This design was run with modified .lib files in place of the original ASAP7 PDK's. Gate delays, capacitances and power were changed (see the excerpt below), so these are not the results of the original ASAP7. The PDK's .lef, .gds and wire RC files are unchanged.

`src/rtl/pipeline_pkg.sv`:
```
// Shared definitions for the integer pipeline: stall-state encoding, NOP word and
// register address width.
package pipeline_pkg;

  localparam int unsigned REG_ADDR_W = 5;
  localparam logic [31:0] NOP        = 32'h0;

  typedef enum logic [1:0] {
    StRun     = 2'd0,
    StMcWait  = 2'd1,
    StMemWait = 2'd2
  } stall_state_e;

endpackage

```
`src/rtl/hazard_detect.sv`:
```
// Combinational load-use detection and branch-over-interlock priority.
module hazard_detect
  import pipeline_pkg::*;
(
  input  logic [REG_ADDR_W-1:0] id_rs1,
  input  logic [REG_ADDR_W-1:0] id_rs2,
  input  logic                  id_use_rs1,
  input  logic                  id_use_rs2,
  input  logic [REG_ADDR_W-1:0] ex_rd,
  input  logic                  ex_load,
  input  logic                  ex_branch_taken,
  output logic                  flush_req,
  output logic                  interlock_req
);

  logic load_use;

  always_comb begin
    load_use = ex_load && (ex_rd != '0) &&
               ((id_use_rs1 && (id_rs1 == ex_rd)) || (id_use_rs2 && (id_rs2 == ex_rd)));
    flush_req     = ex_branch_taken;
    // A taken branch squashes the ID instruction, so its interlock is moot.
    interlock_req = load_use && !ex_branch_taken;
  end

endmodule

```
`src/rtl/pipeline_hazard_controller.sv`:
```
// Stall/flush sequencer for the five-stage pipeline: load-use, branch flush, multicycle EX
// and data-memory wait handling, plus a saturating stall-cycle counter.
module pipeline_hazard_controller
  import pipeline_pkg::*;
#(
  parameter int unsigned MC_CNT_W = 6
) (
  input  logic                  clk,
  input  logic                  reset_n,
  input  logic [REG_ADDR_W-1:0] id_rs1,
  input  logic [REG_ADDR_W-1:0] id_rs2,
  input  logic                  id_use_rs1,
  input  logic                  id_use_rs2,
  input  logic [REG_ADDR_W-1:0] ex_rd,
  input  logic                  ex_load,
  input  logic                  ex_branch_taken,
  input  logic                  ex_mc_start,
  input  logic [MC_CNT_W-1:0]   ex_mc_cycles,
  input  logic                  mem_req,
  input  logic                  mem_ready,
  output logic                  pc_wren,
  output logic                  if_id_wren,
  output logic                  id_ex_wren,
  output logic                  ex_mem_wren,
  output logic                  if_id_flush,
  output logic                  id_ex_bubble,
  output logic                  ex_mem_bubble,
  output logic [1:0]            stall_state,
  output logic [31:0]           stall_count
);

  stall_state_e        state_q, state_d;
  logic [MC_CNT_W-1:0] cnt_q, cnt_d;
  logic [31:0]         stall_count_q;
  logic                mem_stall;
  logic                flush_req;
  logic                interlock_req;

  hazard_detect u_hazard_detect (
    .id_rs1          (id_rs1),
    .id_rs2          (id_rs2),
    .id_use_rs1      (id_use_rs1),
    .id_use_rs2      (id_use_rs2),
    .ex_rd           (ex_rd),
    .ex_load         (ex_load),
    .ex_branch_taken (ex_branch_taken),
    .flush_req       (flush_req),
    .interlock_req   (interlock_req)
  );

  assign mem_stall = mem_req && !mem_ready;

  always_comb begin
    state_d       = state_q;
    cnt_d         = cnt_q;
    pc_wren       = 1'b1;
    if_id_wren    = 1'b1;
    id_ex_wren    = 1'b1;
    ex_mem_wren   = 1'b1;
    if_id_flush   = 1'b0;
    id_ex_bubble  = 1'b0;
    ex_mem_bubble = 1'b0;
    // Outputs stay at defaults while reset is held.
    if (reset_n) begin
      case (state_q)
        StMcWait: begin
          pc_wren    = 1'b0;
          if_id_wren = 1'b0;
          id_ex_wren = 1'b0;
          if (mem_stall) begin
            ex_mem_wren = 1'b0;
          end else begin
            ex_mem_bubble = 1'b1;
            if (cnt_q == MC_CNT_W'(1)) begin
              state_d = StRun;
            end
            cnt_d = cnt_q - MC_CNT_W'(1);
          end
        end
        default: begin
          if (mem_stall) begin
            pc_wren     = 1'b0;
            if_id_wren  = 1'b0;
            id_ex_wren  = 1'b0;
            ex_mem_wren = 1'b0;
            state_d     = StMemWait;
          end else begin
            state_d = StRun;
            if (ex_mc_start && (ex_mc_cycles != '0)) begin
              pc_wren       = 1'b0;
              if_id_wren    = 1'b0;
              id_ex_wren    = 1'b0;
              ex_mem_bubble = 1'b1;
              cnt_d         = ex_mc_cycles - MC_CNT_W'(1);
              if (ex_mc_cycles > MC_CNT_W'(1)) begin
                state_d = StMcWait;
              end
            end else if (flush_req) begin
              if_id_flush  = 1'b1;
              id_ex_bubble = 1'b1;
            end else if (interlock_req) begin
              pc_wren      = 1'b0;
              if_id_wren   = 1'b0;
              id_ex_bubble = 1'b1;
            end
          end
        end
      endcase
    end
  end

  always_ff @(posedge clk or negedge reset_n) begin
    if (!reset_n) begin
      state_q       <= StRun;
      cnt_q         <= '0;
      stall_count_q <= '0;
    end else begin
      state_q <= state_d;
      cnt_q   <= cnt_d;
      if (!pc_wren && (stall_count_q != '1)) begin
        stall_count_q <= stall_count_q + 32'd1;
      end
    end
  end

  assign stall_state = state_q;
  assign stall_count = stall_count_q;

endmodule

```
`config.mk`:
```
export PLATFORM = asap7
export DESIGN_NAME = pipeline_hazard_controller
export DESIGN_NICKNAME = d
export VERILOG_FILES = /design/src/rtl/pipeline_pkg.sv /design/src/rtl/hazard_detect.sv /design/src/rtl/pipeline_hazard_controller.sv
export SDC_FILE = /design/constraint.sdc
export NUM_CORES = 1
export LEC_CHECK = 0
export BC_NLDM_LIB_FILES = /design/modified/asap7sc7p5t_AO_RVT_FF_nldm_211120.lib /design/modified/asap7sc7p5t_INVBUF_RVT_FF_nldm_220122.lib /design/modified/asap7sc7p5t_OA_RVT_FF_nldm_211120.lib /design/modified/asap7sc7p5t_SIMPLE_RVT_FF_nldm_211120.lib /design/modified/asap7sc7p5t_SEQ_RVT_FF_nldm_220123.lib
export BUFFER_PORTS_ARGS = -buffer_cell BUFx2_ASAP7_75t_R
export CORE_UTILIZATION = 49
export CORNER = BC
export DETAILED_ROUTE_END_ITERATION = 8
export GPL_TIMING_DRIVEN = 0
export PLACE_DENSITY = 0.88
export SYNTH_ARGS = -nofsm -noshare
export SYNTH_HDL_FRONTEND = slang
export SYNTH_HIERARCHICAL = 1
export SYNTH_MINIMUM_KEEP_SIZE = 0
export SYNTH_SLANG_ARGS = --single-unit
```
`constraint.sdc`:
```
# times in ps, capacitances in fF
create_clock -name clk -period 172 [get_ports clk]
set_input_delay 17.2 -clock clk [delete_from_list [all_inputs] [get_ports clk]]
set_output_delay 17.2 -clock clk [all_outputs]
set_load 0.5 [all_outputs]
```
`asap7_excerpts/config.mk`:
```
# Excerpt of asap7/config.mk
# The design's config.mk overrides what is set with ?=.
export DONT_USE_CELLS          = *x1p*_ASAP7* *xp*_ASAP7*
export DONT_USE_CELLS          += SDF* ICG*
export PLACE_DENSITY ?= 0.60
export MIN_ROUTING_LAYER       ?= M2
export MIN_CLK_ROUTING_LAYER   ?= M4
export MAX_ROUTING_LAYER       ?= M7
```
`asap7_excerpts/tech.lef`:
```
# Excerpt of asap7/lef/asap7_tech_1x_201209.lef
LAYER M1
  TYPE ROUTING ;
  DIRECTION VERTICAL ;
  PITCH 0.036 ;
  WIDTH 0.018 ;
END M1
LAYER M2
  TYPE ROUTING ;
  DIRECTION HORIZONTAL ;
  WIDTH 0.018 ;
  PITCH 0.045 0.036 ;
END M2
LAYER M3
  TYPE ROUTING ;
  DIRECTION VERTICAL ;
  PITCH 0.036 ;
  WIDTH 0.018 ;
END M3
LAYER M4
  TYPE ROUTING ;
  DIRECTION HORIZONTAL ;
  PITCH 0.048 ;
  WIDTH 0.024 ;
END M4
LAYER M5
  TYPE ROUTING ;
  DIRECTION VERTICAL ;
  PITCH 0.048 ;
  WIDTH 0.024 ;
END M5
LAYER M6
  TYPE ROUTING ;
  DIRECTION HORIZONTAL ;
  PITCH 0.064 ;
  WIDTH 0.032 ;
END M6
LAYER M7
  TYPE ROUTING ;
  DIRECTION VERTICAL ;
  PITCH 0.064 ;
  WIDTH 0.032 ;
  TYPE ROUTING ;
  DIRECTION VERTICAL ;
END M7
# Excerpt of asap7/lef/asap7sc7p5t_28_R_1x_220121a.lef
SITE asap7sc7p5t
  CLASS CORE ;
  SIZE 0.054 BY 0.270 ;
END asap7sc7p5t
```
`asap7_excerpts/setRC.tcl`:
```
# Excerpt of asap7/setRC.tcl
# kohm/um and fF/um, for estimates until the routed wires are extracted.
set_layer_rc -layer M2 -resistance 4.62311E-02 -capacitance 1.84542E-01
set_layer_rc -layer M3 -resistance 3.63251E-02 -capacitance 1.53955E-01
set_layer_rc -layer M4 -resistance 2.03083E-02 -capacitance 1.89434E-01
set_layer_rc -layer M5 -resistance 1.93005E-02 -capacitance 1.71593E-01
set_layer_rc -layer M6 -resistance 1.18619E-02 -capacitance 1.76146E-01
set_layer_rc -layer M7 -resistance 1.25311E-02 -capacitance 1.47030E-01
set_wire_rc -signal -resistance 3.23151E-02 -capacitance 1.73323E-01
set_wire_rc -clock -resistance 5.13971E-02 -capacitance 1.44549E-01
```
`asap7_excerpts/modified/cells.lib`:
```
/* modified .lib (not the original values) */
/* Excerpt of the modified library that the flow read. It holds, for a selection of cell families,
   the type with the most total area after synthesis of the first run. Some cells of the worst setup
   path after synthesis of the first run are included. Delay tables are given for some arcs of that
   path, cut to the rows and columns near its slews and loads. Of an arc's conditions, only those
   that set its delay on the path are kept. Further tables are examples, with their first few index
   points only. Units and nominal conditions, the same in each file, are given once. Everything else
   is left out. */
/* /design/modified/asap7sc7p5t_AO_RVT_FF_nldm_211120.lib (modified) */
library (asap7sc7p5t_AO_RVT_FF_nldm_211120) {
  delay_model : table_lookup;
  capacitive_load_unit (1,ff);
  leakage_power_unit : "1pW";
  time_unit : "1ps";
  voltage_unit : "1V";
  nom_voltage : 0.77;
  lu_table_template (delay_template_7x7_x1) {
    variable_1 : input_net_transition;
    variable_2 : total_output_net_capacitance;
  }
  cell (AO32x1_ASAP7_75t_R) {
    area : 0.11664;
    pin (Y) {
      direction : output;
      function : "(A1 * A2 * A3) + (B1 * B2)";
      timing () {
        related_pin : "B1";
        timing_sense : positive_unate;
        timing_type : combinational;
        when : "(A1 * A2 * !A3 * B2)";
        cell_fall (delay_template_7x7_x1) {
          index_1 ("5, 10");
          index_2 ("1.44, 2.88, 5.76");
          values ( \
            "20.5805, 24.2832, 30.7842", \
            "21.7783, 25.4642, 31.9778" \
          );
        }
      }
    }
    pin (A1) {
      direction : input;
      capacitance : 0.50034;
      rise_capacitance : 0.49593;
      fall_capacitance : 0.50034;
    }
    pin (A2) {
      direction : input;
      capacitance : 0.422763;
      rise_capacitance : 0.422763;
      fall_capacitance : 0.419749;
    }
    pin (A3) {
      direction : input;
      capacitance : 0.465703;
      rise_capacitance : 0.465703;
      fall_capacitance : 0.462449;
    }
    pin (B1) {
      direction : input;
      capacitance : 0.437318;
      rise_capacitance : 0.436643;
      fall_capacitance : 0.437318;
    }
    pin (B2) {
      direction : input;
      capacitance : 0.39878;
      rise_capacitance : 0.39878;
      fall_capacitance : 0.394159;
    }
  }
  cell (AOI21x1_ASAP7_75t_R) {
    area : 0.11664;
    leakage_power () {
      value : 93.7194;
    }
    pin (Y) {
      direction : output;
      function : "(!A1 * !B) + (!A2 * !B)";
    }
    pin (A1) {
      direction : input;
      capacitance : 1.11581;
      rise_capacitance : 1.10095;
      fall_capacitance : 1.11581;
    }
    pin (A2) {
      direction : input;
      capacitance : 0.980793;
      rise_capacitance : 0.979956;
      fall_capacitance : 0.980793;
    }
    pin (B) {
      direction : input;
      capacitance : 1.11746;
      rise_capacitance : 1.11746;
      fall_capacitance : 1.11522;
    }
  }
}
/* /design/modified/asap7sc7p5t_INVBUF_RVT_FF_nldm_220122.lib (modified) */
library (asap7sc7p5t_INVBUF_RVT_FF_nldm_211120) {
  lu_table_template (delay_template_7x7_x1) {
    variable_1 : input_net_transition;
    variable_2 : total_output_net_capacitance;
  }
  power_lut_template (power_template_7x7_x1) {
    variable_1 : input_transition_time;
    variable_2 : total_output_net_capacitance;
  }
  cell (BUFx2_ASAP7_75t_R) {
    area : 0.0729;
    leakage_power () {
      value : 112.202;
    }
    pin (Y) {
      direction : output;
      function : "A";
    }
    pin (A) {
      direction : input;
      capacitance : 0.455863;
      rise_capacitance : 0.455863;
      fall_capacitance : 0.455598;
    }
  }
  cell (BUFx6f_ASAP7_75t_R) {
    area : 0.1458;
    pin (Y) {
      direction : output;
      function : "A";
      timing () {
        related_pin : "A";
        timing_sense : positive_unate;
        timing_type : combinational;
        cell_fall (delay_template_7x7_x1) {
          index_1 ("10, 20, 40");
          index_2 ("2.88, 5.76");
          values ( \
            "9.75652, 10.9384", \
            "12.0016, 13.2018", \
            "15.2239, 16.4907" \
          );
        }
      }
    }
    pin (A) {
      direction : input;
      capacitance : 1.0532;
      rise_capacitance : 1.0532;
      fall_capacitance : 1.0504;
    }
  }
  cell (INVx1_ASAP7_75t_R) {
    area : 0.04374;
    leakage_power () {
      value : 38.8133;
    }
    pin (Y) {
      direction : output;
      function : "!A";
      internal_power () {
        related_pin : "A";
        rise_power (power_template_7x7_x1) {
          index_1 ("5, 10");
          index_2 ("0.72, 1.44, 2.88");
          values ( \
            "0.168603, 0.173646, 0.177783", \
            "0.162336, 0.165371, 0.168442" \
          );
        }
      }
    }
    pin (A) {
      direction : input;
      capacitance : 0.793111;
      rise_capacitance : 0.793066;
      fall_capacitance : 0.793111;
    }
  }
  cell (INVx2_ASAP7_75t_R) {
    area : 0.05832;
    pin (Y) {
      direction : output;
      function : "!A";
      timing () {
        related_pin : "A";
        timing_sense : negative_unate;
        timing_type : combinational;
        cell_rise (delay_template_7x7_x1) {
          index_1 ("5, 10, 20");
          index_2 ("1.44, 2.88");
          values ( \
            "4.49987, 6.28831", \
            "5.77525, 7.84693", \
            "7.59823, 10.3619" \
          );
        }
      }
    }
    pin (A) {
      direction : input;
      capacitance : 1.53172;
      rise_capacitance : 1.53061;
      fall_capacitance : 1.53172;
    }
  }
}
/* /design/modified/asap7sc7p5t_OA_RVT_FF_nldm_211120.lib (modified) */
library (asap7sc7p5t_OA_RVT_FF_nldm_211120) {
  lu_table_template (delay_template_7x7_x1) {
    variable_1 : input_net_transition;
    variable_2 : total_output_net_capacitance;
  }
  cell (OAI21x1_ASAP7_75t_R) {
    area : 0.11664;
    leakage_power () {
      value : 75.0912;
    }
    pin (Y) {
      direction : output;
      function : "(!A1 * !A2) + (!B)";
      timing () {
        related_pin : "A1";
        timing_sense : negative_unate;
        timing_type : combinational;
        cell_rise (delay_template_7x7_x1) {
          index_1 ("5, 10, 20");
          index_2 ("0.72, 1.44, 2.88");
          values ( \
            "4.95567, 6.20103, 8.61055", \
            "5.93419, 7.16001, 9.57691", \
            "7.56724, 9.08343, 11.6724" \
          );
        }
      }
    }
    pin (A1) {
      direction : input;
      capacitance : 1.00376;
      rise_capacitance : 1.00376;
      fall_capacitance : 0.992185;
    }
    pin (A2) {
      direction : input;
      capacitance : 0.873925;
      rise_capacitance : 0.872864;
      fall_capacitance : 0.873925;
    }
    pin (B) {
      direction : input;
      capacitance : 1.1169;
      rise_capacitance : 1.1164;
      fall_capacitance : 1.1169;
    }
  }
}
/* /design/modified/asap7sc7p5t_SIMPLE_RVT_FF_nldm_211120.lib (modified) */
library (asap7sc7p5t_SIMPLE_RVT_FF_nldm_250407) {
  lu_table_template (delay_template_7x7) {
    variable_1 : input_net_transition;
    variable_2 : total_output_net_capacitance;
  }
  power_lut_template (power_template_7x7) {
    variable_1 : input_transition_time;
    variable_2 : total_output_net_capacitance;
  }
  cell (AND3x1_ASAP7_75t_R) {
    area : 0.08748;
    cell_leakage_power : 49.6514;
    leakage_power () {
      value : 49.6514;
    }
    pin (Y) {
      direction : output;
      function : "(A * B * C)";
      timing () {
        related_pin : "A";
        timing_sense : positive_unate;
        timing_type : combinational;
        cell_rise (delay_template_7x7) {
          index_1 ("5, 10, 20");
          index_2 ("0.72, 1.44, 2.88");
          values ( \
            "9.94133, 11.557, 14.316", \
            "10.7339, 12.3406, 15.0953", \
            "12.3049, 13.9201, 16.6834" \
          );
        }
      }
    }
    pin (A) {
      direction : input;
      capacitance : 0.699055;
      rise_capacitance : 0.698092;
      fall_capacitance : 0.699055;
    }
    pin (B) {
      direction : input;
      capacitance : 0.655318;
      rise_capacitance : 0.655318;
      fall_capacitance : 0.643365;
    }
    pin (C) {
      direction : input;
      capacitance : 0.690596;
      rise_capacitance : 0.690596;
      fall_capacitance : 0.677821;
    }
  }
  cell (NAND2x1_ASAP7_75t_R) {
    area : 0.08748;
    cell_leakage_power : 58.4182;
    leakage_power () {
      value : 58.4182;
    }
    pin (Y) {
      direction : output;
      function : "(!A) + (!B)";
      timing () {
        related_pin : "A";
        timing_sense : negative_unate;
        timing_type : combinational;
        cell_rise (delay_template_7x7) {
          index_1 ("5, 10");
          index_2 ("0.72, 1.44");
          values ( \
            "6.2815, 7.90333", \
            "7.60912, 9.24064" \
          );
        }
      }
    }
    pin (A) {
      direction : input;
      capacitance : 0.949502;
      rise_capacitance : 0.949502;
      fall_capacitance : 0.919873;
    }
    pin (B) {
      direction : input;
      capacitance : 0.950884;
      rise_capacitance : 0.949467;
      fall_capacitance : 0.950884;
    }
  }
  cell (NOR2x1_ASAP7_75t_R) {
    area : 0.08748;
    cell_leakage_power : 44.9554;
    leakage_power () {
      value : 44.9554;
    }
    pin (Y) {
      direction : output;
      function : "(!A * !B)";
      timing () {
        related_pin : "A";
        timing_sense : negative_unate;
        timing_type : combinational;
        cell_rise (delay_template_7x7) {
          index_1 ("5, 10");
          index_2 ("0.72, 1.44, 2.88");
          values ( \
            "6.58985, 8.42458, 12.0131", \
            "7.77353, 9.66682, 13.2732" \
          );
        }
      }
    }
    pin (A) {
      direction : input;
      capacitance : 1.06765;
      rise_capacitance : 1.0317;
      fall_capacitance : 1.06765;
    }
    pin (B) {
      direction : input;
      capacitance : 1.08211;
      rise_capacitance : 1.08211;
      fall_capacitance : 1.08019;
    }
  }
  cell (OR3x2_ASAP7_75t_R) {
    area : 0.10206;
    pin (Y) {
      direction : output;
      function : "(A) + (B) + (C)";
      timing () {
        related_pin : "A";
        timing_sense : positive_unate;
        timing_type : combinational;
        cell_fall (delay_template_7x7) {
          index_1 ("10, 20");
          index_2 ("2.88, 5.76");
          values ( \
            "23.6436, 27.8054", \
            "26.1466, 30.3017" \
          );
        }
      }
    }
    pin (A) {
      direction : input;
      capacitance : 0.569477;
      rise_capacitance : 0.569477;
      fall_capacitance : 0.568576;
    }
    pin (B) {
      direction : input;
      capacitance : 0.533427;
      rise_capacitance : 0.523124;
      fall_capacitance : 0.533427;
    }
    pin (C) {
      direction : input;
      capacitance : 0.559765;
      rise_capacitance : 0.54842;
      fall_capacitance : 0.559765;
    }
  }
  cell (OR4x1_ASAP7_75t_R) {
    area : 0.10206;
    pin (Y) {
      direction : output;
      function : "(A) + (B) + (C) + (D)";
      timing () {
        related_pin : "C";
        timing_sense : positive_unate;
        timing_type : combinational;
        cell_fall (delay_template_7x7) {
          index_1 ("10, 20, 40");
          index_2 ("0.72, 1.44, 2.88");
          values ( \
            "22.7959, 25.3207, 29.4652", \
            "24.3508, 26.8725, 31.0173", \
            "26.969, 29.586, 33.7827" \
          );
        }
      }
      timing () {
        related_pin : "D";
        timing_sense : positive_unate;
        timing_type : combinational;
        cell_fall (delay_template_7x7) {
          index_1 ("5, 10");
          index_2 ("0.72, 1.44");
          values ( \
            "22.4201, 24.9525", \
            "23.1197, 25.6502" \
          );
        }
      }
    }
    pin (A) {
      direction : input;
      capacitance : 0.571529;
      rise_capacitance : 0.571529;
      fall_capacitance : 0.570181;
    }
    pin (B) {
      direction : input;
      capacitance : 0.533871;
      rise_capacitance : 0.523865;
      fall_capacitance : 0.533871;
    }
    pin (C) {
      direction : input;
      capacitance : 0.532731;
      rise_capacitance : 0.521709;
      fall_capacitance : 0.532731;
    }
    pin (D) {
      direction : input;
      capacitance : 0.548485;
      rise_capacitance : 0.536503;
      fall_capacitance : 0.548485;
    }
  }
  cell (OR4x2_ASAP7_75t_R) {
    area : 0.11664;
    cell_leakage_power : 177.452;
    leakage_power () {
      value : 177.452;
    }
    pin (Y) {
      direction : output;
      function : "(A) + (B) + (C) + (D)";
    }
    pin (A) {
      direction : input;
      capacitance : 0.571549;
      rise_capacitance : 0.571549;
      fall_capacitance : 0.57055;
    }
    pin (B) {
      direction : input;
      capacitance : 0.534154;
      rise_capacitance : 0.523978;
      fall_capacitance : 0.534154;
    }
    pin (C) {
      direction : input;
      capacitance : 0.532164;
      rise_capacitance : 0.521554;
      fall_capacitance : 0.532164;
    }
    pin (D) {
      direction : input;
      capacitance : 0.547852;
      rise_capacitance : 0.535931;
      fall_capacitance : 0.547852;
    }
  }
  cell (TIEHIx1_ASAP7_75t_R) {
    area : 0.04374;
    cell_leakage_power : 0.959979;
    leakage_power () {
      value : 0.959979;
    }
    pin (H) {
      direction : output;
      function : "1";
    }
  }
  cell (XNOR2x2_ASAP7_75t_R) {
    area : 0.16038;
    cell_leakage_power : 191.413;
    leakage_power () {
      value : 191.413;
    }
    pin (Y) {
      direction : output;
      function : "(A * B) + (!A * !B)";
      timing () {
        related_pin : "A";
        timing_sense : non_unate;
        timing_type : combinational;
        cell_rise (delay_template_7x7) {
          index_1 ("5, 10");
          index_2 ("1.44, 2.88, 5.76");
          values ( \
            "15.1368, 16.792, 19.7637", \
            "15.9802, 17.6394, 20.608" \
          );
        }
      }
      internal_power () {
        related_pin : "B";
        rise_power (power_template_7x7) {
          index_1 ("5, 10, 20");
          index_2 ("1.44, 2.88");
          values ( \
            "1.57595, 1.60082", \
            "1.56089, 1.58428", \
            "1.55177, 1.57562" \
          );
        }
      }
    }
    pin (A) {
      direction : input;
      capacitance : 1.10388;
      rise_capacitance : 1.09735;
      fall_capacitance : 1.10388;
    }
    pin (B) {
      direction : input;
      capacitance : 1.03463;
      rise_capacitance : 1.03463;
      fall_capacitance : 0.936581;
    }
  }
}
/* /design/modified/asap7sc7p5t_SEQ_RVT_FF_nldm_220123.lib (modified) */
library (asap7sc7p5t_SEQ_RVT_FF_nldm_220123) {
  lu_table_template (delay_template_7x7) {
    variable_1 : input_net_transition;
    variable_2 : total_output_net_capacitance;
  }
  power_lut_template (passive_power_template_7x1) {
    variable_1 : input_transition_time;
  }
  cell (DFFASRHQNx1_ASAP7_75t_R) {
    area : 0.37908;
    leakage_power () {
      value : 245.966;
    }
    pin (QN) {
      direction : output;
      function : "IQN";
      timing () {
        related_pin : "CLK";
        timing_sense : non_unate;
        timing_type : rising_edge;
        cell_fall (delay_template_7x7) {
          index_1 ("5, 10, 20");
          index_2 ("1.44, 2.88, 5.76");
          values ( \
            "23.86, 27.5864, 33.27", \
            "24.767, 28.4938, 34.1757", \
            "26.4166, 30.1485, 35.8307" \
          );
        }
      }
    }
    pin (CLK) {
      direction : input;
      capacitance : 0.412585;
      rise_capacitance : 0.412585;
      fall_capacitance : 0.412426;
      internal_power () {
        when : "(!D * !RESETN * !SETN * !QN)";
        rise_power (passive_power_template_7x1) {
          index_1 ("5, 10, 20");
          values ( \
            "0.284325, 0.280211, 0.276226" \
          );
        }
      }
    }
    pin (D) {
      direction : input;
      capacitance : 0.511212;
      rise_capacitance : 0.511212;
      fall_capacitance : 0.508819;
    }
    pin (RESETN) {
      direction : input;
      capacitance : 0.658385;
      rise_capacitance : 0.658385;
      fall_capacitance : 0.656248;
    }
    pin (SETN) {
      direction : input;
      capacitance : 0.954857;
      rise_capacitance : 0.95293;
      fall_capacitance : 0.954857;
    }
    ff (IQN,IQNN) {
      clear : "!SETN";
      clocked_on : "CLK";
      next_state : "!D";
      preset : "!RESETN";
    }
  }
}
```
The following results are with the modified .lib, not the original.
After elaboration in Yosys (flattened, before gate mapping)
Cells that the tools add are included.

storage, ports and cells
  register bits = 40
  logic and storage cells = 69
  output and inout port bits = 41
  input bits = 30

cells by class
  $add $sub $neg = 3
  multiplexer cells = 37
  order comparisons = 1
  reductions and logical operators = 17
  bitwise logic cells = 1
  equal/unequal tests = 7

operators by type and width
  kind                                                                             number
  32-bit by 1-bit adder with 32-bit output, second input constant                  1
  32-bit inequality test, second input constant                                    1
  1-bit 2-to-1 mux                                                                 29
  6-bit 2-to-1 mux                                                                 4
  6-bit by 1-bit subtractor with 6-bit output, second input constant               2
  5-bit == test                                                                    2
  1-bit logical AND                                                                8
  2-bit 2-to-1 mux                                                                 4
  6-bit by 1-bit == test with 1-bit output, second input constant                  1
  6-bit by 1-bit greater-than comparator with 1-bit output, second input constant  1
  3-bit AND reduction                                                              2
  6-bit nonzero test                                                               1
  5-bit nonzero test                                                               1
  2-bit inequality test, second input constant                                     2
  1-bit zero test                                                                  3
  2-bit by 1-bit == test with 1-bit output, second input constant                  1
  2-bit nonzero test                                                               1
  1-bit logical OR                                                                 1
  1-bit inverter                                                                   1

Longest topological paths before layout
Gate-level depths: netlist of the first run.

  depth after elaboration = 13
  depth in mapped cells = 11
  gate-level depth less buffers = 11

Modules after synthesis
The synthesis of the first run kept the hierarchy.

by module, submodules not included
  module                      cells each  times used  area each (um2)
  pipeline_hazard_controller  245         1           35.196
  hazard_detect               19          1           2.522

Worst setup path before layout of the first run
Ideal clock, no wire load.

  kind = flip-flop to flip-flop
  start = register stall_count_q[0] (netlist: stall_count[0])
  end = register stall_count_q[28] (netlist: stall_count[28])
  required time = 163.4 ps
  setup slack = -5.7 ps
  cell stages (with the launch flop) = 8
  arrival = 169.2 ps
  period minus slack after synthesis = 177.7 ps
  cells stage by stage = DFFASRHQNx1 OR4x1 OR3x2 OR4x1 BUFx6f OR4x1 AO32x1 INVx2

between the ends
  longest elaborated chain between the ends = 2
  elaborated cells on any way between the ends = 3
  classes of those cells = add/sub: 1; eq/ne: 1; reduce/logical: 1

RTL lines
  element                                                                                           RTL line                           RTL
  from (decl)                                                                                       pipeline_hazard_controller.sv:34   logic [31:0] stall_count_q;
  from (signal assigned)                                                                            pipeline_hazard_controller.sv:121  stall_count_q <= stall_count_q + 32'd1;
  parallel branches: the longest is 2 deep, another holds 32-bit by 1-bit adder with 32-bit output  --

Parallel ways; which one is timed is not known.
A chain may end at the register's enable or synchronous reset.

Worst setup path in the final report of the first run
  start = register stall_count_q[10] (netlist: stall_count[10])
  end = register stall_count_q[28] (netlist: stall_count[28])

The elaborated chain is that of the path after synthesis.

Cells and area after synthesis of the first run, for the excerpt's cell types
cells by type
  cell              number  area (um2)
  DFFASRHQNx1       40      15.163
  XNOR2x2           20      3.208
  INVx1             47      2.056
  NOR2x1            13      1.137
  OAI21x1           9       1.050
  OR4x2             9       1.050
  AND3x1            11      0.962
  OR4x1             7       0.714
  AOI21x1           6       0.700
  NAND2x1           7       0.612
  BUFx2             6       0.437
  AO32x1            3       0.350
  OR3x2             2       0.204
  BUFx6f            1       0.146
  INVx2             1       0.058
  TIEHIx1           1       0.044
  other types (21)  81      9.827
  all cells         264     37.718

Cell delays on the worst setup path before layout of the first run
Ideal clock, no wire load.

launch
  kind = flip-flop to flip-flop
  launch clock arrival = 0.0 ps

arcs
  cell         pins       edges         input slew (ps)  fanout  load (fF)  arc delay (ps)
  DFFASRHQNx1  CLK -> QN  rise -> fall  0.0              5       4.00       28.9
  OR4x1        C -> Y     fall -> fall  19.0             4       2.68       30.3
  OR3x2        A -> Y     fall -> fall  17.4             4       3.18       25.9
  OR4x1        B -> Y     fall -> fall  12.9             1       1.05       23.4
  BUFx6f       A -> Y     fall -> fall  10.3             8       5.10       10.7
  OR4x1        D -> Y     fall -> fall  5.7              2       0.95       23.3
  AO32x1       B1 -> Y    fall -> fall  9.9              1       1.53       22.0
  INVx2        A -> Y     fall -> rise  11.3             1       0.51       4.6

end of the path
  arrival = 169.2 ps
  required time = 163.4 ps
  setup slack = -5.7 ps

The following results are with the modified .lib, not the original.
==> qor.csv, run 1 <==
stage;metric;value;unit
timing;fin crit share;0.996;
synthesis;Seq cells post-synth;40;
timing;RSZ-0062 raised after global routing;yes;
clock_network;cts hold-fix bufs;0;
setup_path;Worst path slowest cell;OR5x1;
timing;Final Max Tran Viols;0;
floorplan;core area;75.1;um2
timing;final number of hold-violating endpoints;3;
synthesis;Cell variety after synth;37;
clock_network;Clock Sinks;40;
placement;GPL Wtd Cong;0.585;
detailed_routing;M3 WL;349;um
layout;# nets final;427;
detailed_routing;1st-iter DRT viols;23;
synthesis;Post-Syn Instances;264;
layout;leading cell type in the layout, fill and taps excluded;BUFx2;
clock_network;H-tree depth;2;
setup_path;delay-heaviest family, CP;simple AND/OR/NAND/NOR gates;
synthesis;yosys warns;33;
setup_path;R2R setup slack;0.7;ps
layout;Area Overhead vs Synth;29.2;%
synthesis;main flop type after synthesis;DFFASRHQNx1;
setup_path;cells on worst reg2reg path;7;
setup_path;worst-path maximum fanout;8;
detailed_routing;Top Metal Used;M5;
power;pwr dens;22100;nW/um2
synthesis;Synth Area per Inst;0.143;um2
setup_path;Worst Path Required;189;ps
layout;commonest non-fill, non-tap cells in the layout;BUFx2 (80), INVx1 (46), DFFASRHQNx1 (40), TIEHIx1 (40), XNOR2x2 (20);
floorplan;Die Area;116;um2
power;overall power;1080;uW
detailed_routing;Routed M2 length;252;um
timing;Fin Setup TNS;0;ps
setup_path;CP Capture Type;flip-flop;
detailed_routing;DR WL M4;90;um
global_routing;first-pass GRT wire length;1.21;mm
setup_path;most frequent CP cell;OR4x1;
timing;WHS;-5.32;ps
placement;detailed placer's ending HPWL;562;um
setup_path;startpoint types;flip-flop;
floorplan;Initial Util;0.502;
setup_path;Critical Path Max Stage Delay;29;ps
clock_network;Worst-path clk slew;17;ps
clock_network;worst skew pair latency;26;ps
synthesis;share of synthesized registers carrying an async set or reset;1.00;
detailed_routing;Vias;2831;
global_routing;All-Layer GR Usage;0.0794;
timing;fmax;5840;MHz
clock_network;CTS tree;done;
global_routing;GRT Residual Overflow;0;
detailed_routing;DRC Markers;0;
floorplan;Cell Rows;32;
detailed_routing;Detail Route Antenna Nets;0;
synthesis;register area share after synthesis;0.402;
clock_network;CTS Root Cell;BUFx2;
synthesis;Syn Std Cell Area;37.7;um2
clock_network;CTS Buf Count;5;
power;Static Leak;0.0361;uW
worst_hold_path;type of the most critical hold path;in -> async;
run_status;outcome;finished with violations;
detailed_routing;via/cell ratio;6.14;
setup_path;Critical R2R Capture;stall_count[28];
timing;skew final;3.14;ps
setup_path;R2R Path Start;stall_count[10];
setup_path;Buf/Inv on CP;2;
placement;# placed instances;437;
detailed_routing;DR WL/cell;1.55;um
timing;Slew headroom;0.677;
layout;Layout Utilization;0.649;
flow_run;Max-Cap Viols;0;
timing;post-layout min period;171;ps
placement;IO Port Bufs;70;
timing;Slew @ Worst Pin;103;ps
clock_network;clock tree buffer depth;2;
layout;fraction of layout cells with a size suffix above 1;0.433;
power;peak supply drop;6.45;mV
floorplan;I/O pins;71;
setup_path;critical path class;reg -> reg;
global_routing;vias in the first global route;2745;
floorplan;chip height;10.8;um
floorplan;Chip Width;10.8;um
detailed_routing;1st-pass router iterations;2;
setup_path;Critical Path AT;188;ps
layout;final cell count without fillers;461;
layout;ANT cells;0;
setup_path;crit path cell chain;OR5x1 -> OR3x2 -> OR4x1 -> BUFx6f -> OR4x1 -> AO32x1 -> INVx2;
global_routing;largest net degree at the start of global routing;45;
detailed_routing;DRT Wirelength;715;um
timing;Setup-failing EPs final;0;
run_status;failing checks;negative hold slack;
[per-stage QoR]
step / setup slack (ps) / cell area, um2 / hold WS, ps
after floorplan: -3.75 / 39.5 / 7.23
after global placement: -20.5 / 46.4 / 24.9
after detailed placement: -22.2 / 46.4 / 25.0
after CTS: -5.35 / 47.9 / 3.60
after global routing: -0.698 / 48.7 / 2.66
final: 0.736 / 48.7 / -5.32
[sequential cells by signal, indices dropped and copies added (netlist names)]
signal       flops
stall_count     32
cnt_q            6
stall_state      2
[how the worst max path moves through the flow]
stage,startpoint,endpoint,slack [ps],depth (start not counted)
2_1_floorplan,stall_count[0],stall_count[28],-4,7
3_3_place_gp,ex_rd[3],stall_count[28],-20,12
3_5_place_dp,ex_rd[2],stall_count[28],-22,12
4_1_cts,stall_count[10],stall_count[28],-5,7
5_1_grt,stall_count[11],stall_count[28],-0.7,7
6_report,stall_count[10],stall_count[28],0.7,7
[synthesized netlist by cell type, drive strengths merged, types with 2 or more instances]
| master | instances | share of area |
|---|---|---|
| AOI21 | 6 | 0.019 |
| AND4 | 8 | 0.022 |
| BUF | 9 | 0.026 |
| AND2 | 7 | 0.016 |
| OR4 | 16 | 0.047 |
| OA21 | 10 | 0.027 |
| AOI22 | 3 | 0.012 |
| AO32 | 3 | 0.0093 |
| OAI21 | 9 | 0.028 |
| AO21 | 6 | 0.014 |
| OA211 | 2 | 0.0062 |
| OR5 | 4 | 0.012 |
| DFFASRHQN | 40 | 0.40 |
| AND3 | 11 | 0.026 |
| OR3 | 14 | 0.036 |
| OR2 | 8 | 0.022 |
| NAND2 | 7 | 0.016 |
| NOR3 | 2 | 0.015 |
| NOR2 | 13 | 0.030 |
| XNOR2 | 31 | 0.14 |
| INV | 48 | 0.056 |
[metal layers]
metal | global-route usage | vias up
M1 | - | 1093
M2 | 0.162 | 1524
M3 | 0.165 | 188
M4 | 0.0405 | 26
M5 | 0.0198 | 0
M6 | 0 | 0
M7 | 0 | -
[power breakdown]
part / total [uW] / switching (uW) / internal [uW]
Combinational: 500 / 191 / 308
Clock: 193 / 95.3 / 98.1
Sequential: 385 / 53.4 / 331
[logic make-up (layout without fill, tap and decap cells)]
group / Yosys count / in the layout / share of synthesized area
flip-flops: 40 / 40 / 0.402
other: 1 / 40 / 0.00116
buffers and inverters: 57 / 151 / 0.0816
AO/OA/AOI/OAI: 43 / 43 / 0.130
XOR/XNOR: 32 / 32 / 0.140
AND/OR/NAND/NOR: 91 / 91 / 0.245
[cell type report]
class / instances / area (um2)
sequential: 40 / 15.2
clock buffer: 7 / 0.671
buffer: 7 / 0.773
tap: 64 / 1.87
inverter: 48 / 2.13
tie: 40 / 1.75
fill: 400 / 26.4
multi-input combinational: 166 / 19.6
timing repair buffer: 89 / 6.84
[what timing repair did]
item,4_1_cts,5_1_grt
setup buffers,9,10
cloned,0,0
pin swaps,11,10
endpoints found under the setup margin,30,18
resized for setup,3,2
(Power assumes the default switching activity.)
==> inputs of run 2 (changes only) <==
Settings changed: CORE_ASPECT_RATIO set to 1.1.
The following results are with the modified .lib, not the original.
==> run 2 against run 1 <==
Effect of this change: the run ends with negative setup slack unresolved; first-iteration DRC count grew 96%; cell area grew 0.81%; via count grew 2.4%; combinational power shrank 2%; flip-flop and latch count is the same; die area is essentially flat; routed wire length grew 4.1%; clock power grew 26%; hold slack gained 6.5 ps.
==> qor.csv, run 2 (synthesis gave the netlist of run 1 again) <==
stage;metric;value;unit
setup_path;most frequent CP cell;OR4x1;
timing;fmax;5750;MHz
power;pwr dens;22800;nW/um2
placement;Cell Area, Placed;46.5;um2
detailed_routing;DR WL/cell;1.60;um
layout;fraction of layout cells with a size suffix above 1;0.430;
timing;Setup-failing EPs final;2;
global_routing;GRT Residual Overflow;0;
timing;post-layout min period;174;ps
detailed_routing;1st-pass router iterations;3;
timing;Slew @ Worst Pin;70.7;ps
layout;Multi-input gate area;19.4;um2
layout;# nets final;429;
setup_path;cells on worst reg2reg path;7;
setup_path;startpoint types;flip-flop;
floorplan;core area;74.1;um2
power;switching share of power;0.308;
clock_network;CTS Root Cell;BUFx2;
clock_network;CTS Buf Count;5;
layout;final cell count without fillers;466;
power;Clock power frac;0.217;
placement;IO Port Bufs;70;
power;reported net switching power;345;uW
setup_path;crit path cell chain;OR5x1 -> OR3x2 -> OR4x1 -> BUFx6f -> OR4x1 -> AO32x1 -> INVx2;
floorplan;Cell Rows;33;
timing;WHS;1.22;ps
clock_network;H-tree depth;2;
worst_hold_path;type of the most critical hold path;in -> async;
floorplan;chip height;11.2;um
run_status;failing checks;negative setup slack;
run_status;outcome;finished with violations;
layout;Finished Cell Area;49.1;um2
clock_network;Clock Sinks;40;
power;Static Leak;0.0366;uW
setup_path;Critical Path Max Stage Delay;29;ps
power;P_int;777;uW
detailed_routing;Detail Route Antenna Nets;0;
global_routing;vias in the first global route;2827;
detailed_routing;via/cell ratio;6.22;
global_routing;All-Layer GR Usage;0.0816;
detailed_routing;DRT Wirelength;744;um
layout;Area Overhead vs Synth;30.3;%
clock_network;CTS tree;done;
setup_path;Worst Path Required;190;ps
layout;leading cell type in the layout, fill and taps excluded;BUFx2;
clock_network;Worst-path clk slew;18;ps
layout;Reg area;15.2;um2
placement;GPL Wtd Cong;0.579;
layout;Fill cells;395;
layout;max FFs per register;32;
power;overall power;1120;uW
clock_network;worst skew pair latency;27;ps
clock_network;clock tree buffer depth;2;
power;Comb power frac;0.437;
floorplan;Die Area;116;um2
timing;RSZ-0062 raised after global routing;yes;
placement;# placed instances;439;
timing;final worst setup slack;-1.88;ps
setup_path;Worst path slowest cell;OR5x1;
setup_path;Critical Path AT;192;ps
timing;skew final;2.43;ps
setup_path;Critical R2R Capture;stall_count[28];
placement;detailed placer's ending HPWL;588;um
power;Flop pwr share;0.345;
timing;fin crit share;1.01;
power;peak supply drop;6.81;mV
detailed_routing;1st-iter DRT viols;45;
detailed_routing;Routed M2 length;250;um
setup_path;critical path class;reg -> reg;
setup_path;worst-path maximum fanout;8;
flow_run;Max-Cap Viols;0;
global_routing;largest net degree at the start of global routing;45;
timing;Final Max Tran Viols;0;
timing;Slew headroom;0.779;
detailed_routing;M3 WL;382;um
layout;commonest non-fill, non-tap cells in the layout;BUFx2 (80), INVx1 (47), DFFASRHQNx1 (40), TIEHIx1 (40);
detailed_routing;DR WL M4;91;um
floorplan;Initial Util;0.509;
setup_path;R2R setup slack;-2;ps
floorplan;Chip Width;10.4;um
detailed_routing;DRC Markers;0;
timing;final number of hold-violating endpoints;0;
layout;ANT cells;0;
detailed_routing;Vias;2898;
global_routing;first-pass GRT wire length;1.26;mm
placement;pre-CTS setup slack;-20.8;ps
floorplan;I/O pins;71;
setup_path;R2R Path Start;stall_count[11];
setup_path;CP Capture Type;flip-flop;
run 2: layer usage:
layer,GRT usage,share of wire,vias to the layer above
M1,-,-,1096
M2,0.162,0.34,1580
M3,0.175,0.51,191
M4,0.0392,0.12,31
M5,0.0201,0.026,0
M6,0,0,0
M7,0,0,-
run 2: power by group through the flow:
stage	registers, uW	clock network (uW)	logic, uW
2_1_floorplan	399	0	326
3_3_place_gp	407	0	434
3_5_place_dp	408	0	439
4_1_cts	387	247	505
5_1_grt	393	255	514
6_report	388	244	491
run 2: worst max-delay path, delay by kind of cell, from the launching register on:
family	cells	cell delay [ps]
DFF	1	28
and+or+nand+nor	4	98
buffers and inverters	2	16
AOI/OAI and AO/OA	1	23
run 2: layout make-up:
| type | instances | share of cell area |
|---|---|---|
| buffer | 8 | 0.0181 |
| tap | 66 | 0.0392 |
| timing repair buffer | 90 | 0.141 |
| sequential | 40 | 0.309 |
| clock inverter | 1 | 0.000890 |
| inverter | 48 | 0.0433 |
| tie | 40 | 0.0356 |
| multi-input combinational | 166 | 0.396 |
| clock buffer | 7 | 0.0178 |
run 2: worst max-delay path by stage:
stage | start | end | depth (start not counted)
CTS | stall_count[11] | stall_count[28] | 7
global placement | ex_rd[3] | stall_count[28] | 12
finish | stall_count[11] | stall_count[28] | 7
global route | stall_count[11] | stall_count[28] | 7
detailed placement | ex_rd[2] | stall_count[28] | 12
floorplan | stall_count[0] | stall_count[28] | 7
run 2: metrics by stage:
| step | TNS, ps | util |
|---|---|---|
| CTS | -2.42 | 0.655 |
| detailed placement | -250 | 0.628 |
| global placement | -215 | 0.628 |
| floorplan | -9.11 | - |
| global route | -8.10 | 0.663 |
| finish | -2.57 | 0.663 |
run 2: what timing repair did:
action	in CTS	in global routing
cloned	0	0
gates resized for setup	1	2
setup buffers	12	8
pin swaps	7	10
endpoints found under the setup margin	30	18
hold buffers	0	0
==> inputs of run 3 (changes only) <==
Settings changed: PLACE_DENSITY 0.88 to 0.89.
The following results are with the modified .lib, not the original.
==> run 3 against run 2 <==
Effect of this change: the flow still finishes with violations (negative setup slack); clock skew is 0.099 ps lower; clock power is 18% higher; power is 8.2% higher; die area stayed put; critical endpoint unchanged; register-to-register slack hardly changed; utilization is 1.1 points higher; routed wire length is 0.13% lower; hold slack better by 1.8 ps; sequential share of layout area is 0.51 points lower; via count is 2.2% lower; maximum frequency is 0.44% lower.
==> qor.csv, run 3 (synthesis gave the netlist of run 1 again) <==
stage;metric;value;unit
timing;final number of hold-violating endpoints;0;
clock_network;Worst-path clk slew;18;ps
timing;final worst setup slack;-2.65;ps
layout;max FFs per register;32;
floorplan;core area;74.1;um2
clock_network;CTS Buf Count;5;
layout;commonest non-fill, non-tap cells in the layout;BUFx2 (79), INVx1 (45), DFFASRHQNx1 (40), TIEHIx1 (40), BUFx3 (25);
global_routing;GRT Residual Overflow;0;
power;pwr dens;24300;nW/um2
detailed_routing;Detail Route Antenna Nets;0;
clock_network;Clock Sinks;40;
worst_hold_path;type of the most critical hold path;in -> async;
layout;leading cell type in the layout, fill and taps excluded;BUFx2;
global_routing;largest net degree at the start of global routing;45;
setup_path;R2R setup slack;-3;ps
detailed_routing;M3 WL;376;um
run_status;outcome;finished with violations;
detailed_routing;DRC Markers;0;
detailed_routing;DR WL M4;99;um
floorplan;Die Area;116;um2
clock_network;worst skew pair latency;27;ps
setup_path;cells on worst reg2reg path;7;
detailed_routing;via/cell ratio;6.01;
power;peak supply drop;8.53;mV
clock_network;clock tree buffer depth;2;
global_routing;All-Layer GR Usage;0.0778;
placement;IO Port Bufs;70;
timing;Fin Setup TNS;-2.65;ps
setup_path;Critical R2R Capture;stall_count[28];
clock_network;CTS Root Cell;BUFx2;
setup_path;Critical Path AT;193;ps
placement;GPL Wtd Cong;0.584;
power;Static Leak;0.0376;uW
global_routing;first-pass GRT wire length;1.20;mm
floorplan;I/O pins;71;
setup_path;Worst Path Required;191;ps
detailed_routing;1st-iter DRT viols;47;
layout;fraction of layout cells with a size suffix above 1;0.446;
global_routing;vias in the first global route;2696;
setup_path;CP Capture Type;flip-flop;
timing;Setup-failing EPs final;2;
placement;detailed placer's ending HPWL;575;um
timing;fmax;5730;MHz
setup_path;worst-path maximum fanout;8;
layout;# nets final;435;
setup_path;startpoint types;flip-flop;
placement;pre-CTS setup slack;-20.5;ps
floorplan;Cell Rows;33;
run_status;failing checks;negative setup slack;
layout;Layout Utilization;0.674;
clock_network;cts hold-fix bufs;0;
layout;ANT cells;0;
clock_network;H-tree depth;2;
layout;Area Overhead vs Synth;32.5;%
clock_network;CTS tree;done;
floorplan;chip height;11.2;um
placement;# placed instances;439;
layout;final cell count without fillers;472;
timing;Final Max Tran Viols;0;
setup_path;Crit. Startpoint;stall_count[11];
detailed_routing;Top Metal Used;M5;
timing;skew final;2.33;ps
setup_path;critical path class;reg -> reg;
timing;RSZ-0062 raised after global routing;yes;
setup_path;Critical path destination;stall_count[28];
floorplan;Chip Width;10.4;um
detailed_routing;DR WL/cell;1.57;um
detailed_routing;Routed M2 length;250;um
power;overall power;1210;uW
detailed_routing;1st-pass router iterations;3;
timing;Slew headroom;0.782;
flow_run;Max-Cap Viols;0;
timing;fin crit share;1.02;
detailed_routing;DRT Wirelength;743;um
floorplan;Initial Util;0.509;
timing;post-layout min period;175;ps
setup_path;R2R Path Start;stall_count[11];
timing;Slew @ Worst Pin;69.9;ps
detailed_routing;Vias;2835;
-- run 3: final cells by class --
cell class | instances | area, um2
Sequential cell | 40 | 15.2
Buffer | 9 | 1.04
Fill cell | 367 | 24.1
Clock inverter | 1 | 0.0583
Timing Repair Buffer | 95 | 7.36
Inverter | 48 | 2.14
Multi-Input combinational cell | 166 | 19.5
Tie cell | 40 | 1.75
Clock buffer | 7 | 1.04
Tap cell | 66 | 1.92
-- run 3: metal layers --
layer  GRT usage  up-vias
M5        0.0154        0
M2         0.156     1507
M6             0        0
M7             0        -
M1             -     1109
M3         0.166      197
M4        0.0409       22
-- run 3: report_power, final --
group	leakage [uW]	switching, uW	total [uW]	internal [uW]
logic	0.0304	195	538	343
registers	0.00607	58.2	389	331
clock network	0.00120	108	287	179
-- run 3: stage by stage --
step / cell area (um2) / hold slack (ps)
global route: 50.0 / 1.95
global placement: 46.5 / 24.4
detailed placement: 46.5 / 24.7
finish: 50.0 / 2.98
floorplan: 39.5 / 7.23
CTS: 48.5 / 9.48
-- run 3: what timing repair did --
| item | CTS | global route |
|---|---|---|
| pin swaps | 10 | 9 |
| setup buffers | 9 | 16 |
| gates resized for setup | 2 | 3 |
| endpoints found under the hold margin | 0 | 0 |
| endpoints found under the setup margin | 29 | 18 |
-- run 3: critical path: stages (launching register included) --
cell and delay [ps]:
DFFASRHQNx1 28, OR5x1 30, OR3x2 21, OR4x1 24, BUFx6f 11, OR4x1 24
AO32x1 23, INVx2 5
-- run 3: how the worst min path moves through the flow --
stage                                from              end  slack [ps]  depth (start not counted)
after CTS                 ex_mc_cycles[2]         cnt_q[2]           9                          4
after detailed placement  stall_count[31]  stall_count[31]          25                          1
after floorplan                   reset_n         cnt_q[0]           7                          0
final                             reset_n  stall_count[10]           3                          1
after global placement    stall_count[31]  stall_count[31]          24                          1
after global routing              reset_n  stall_count[10]           2                          1
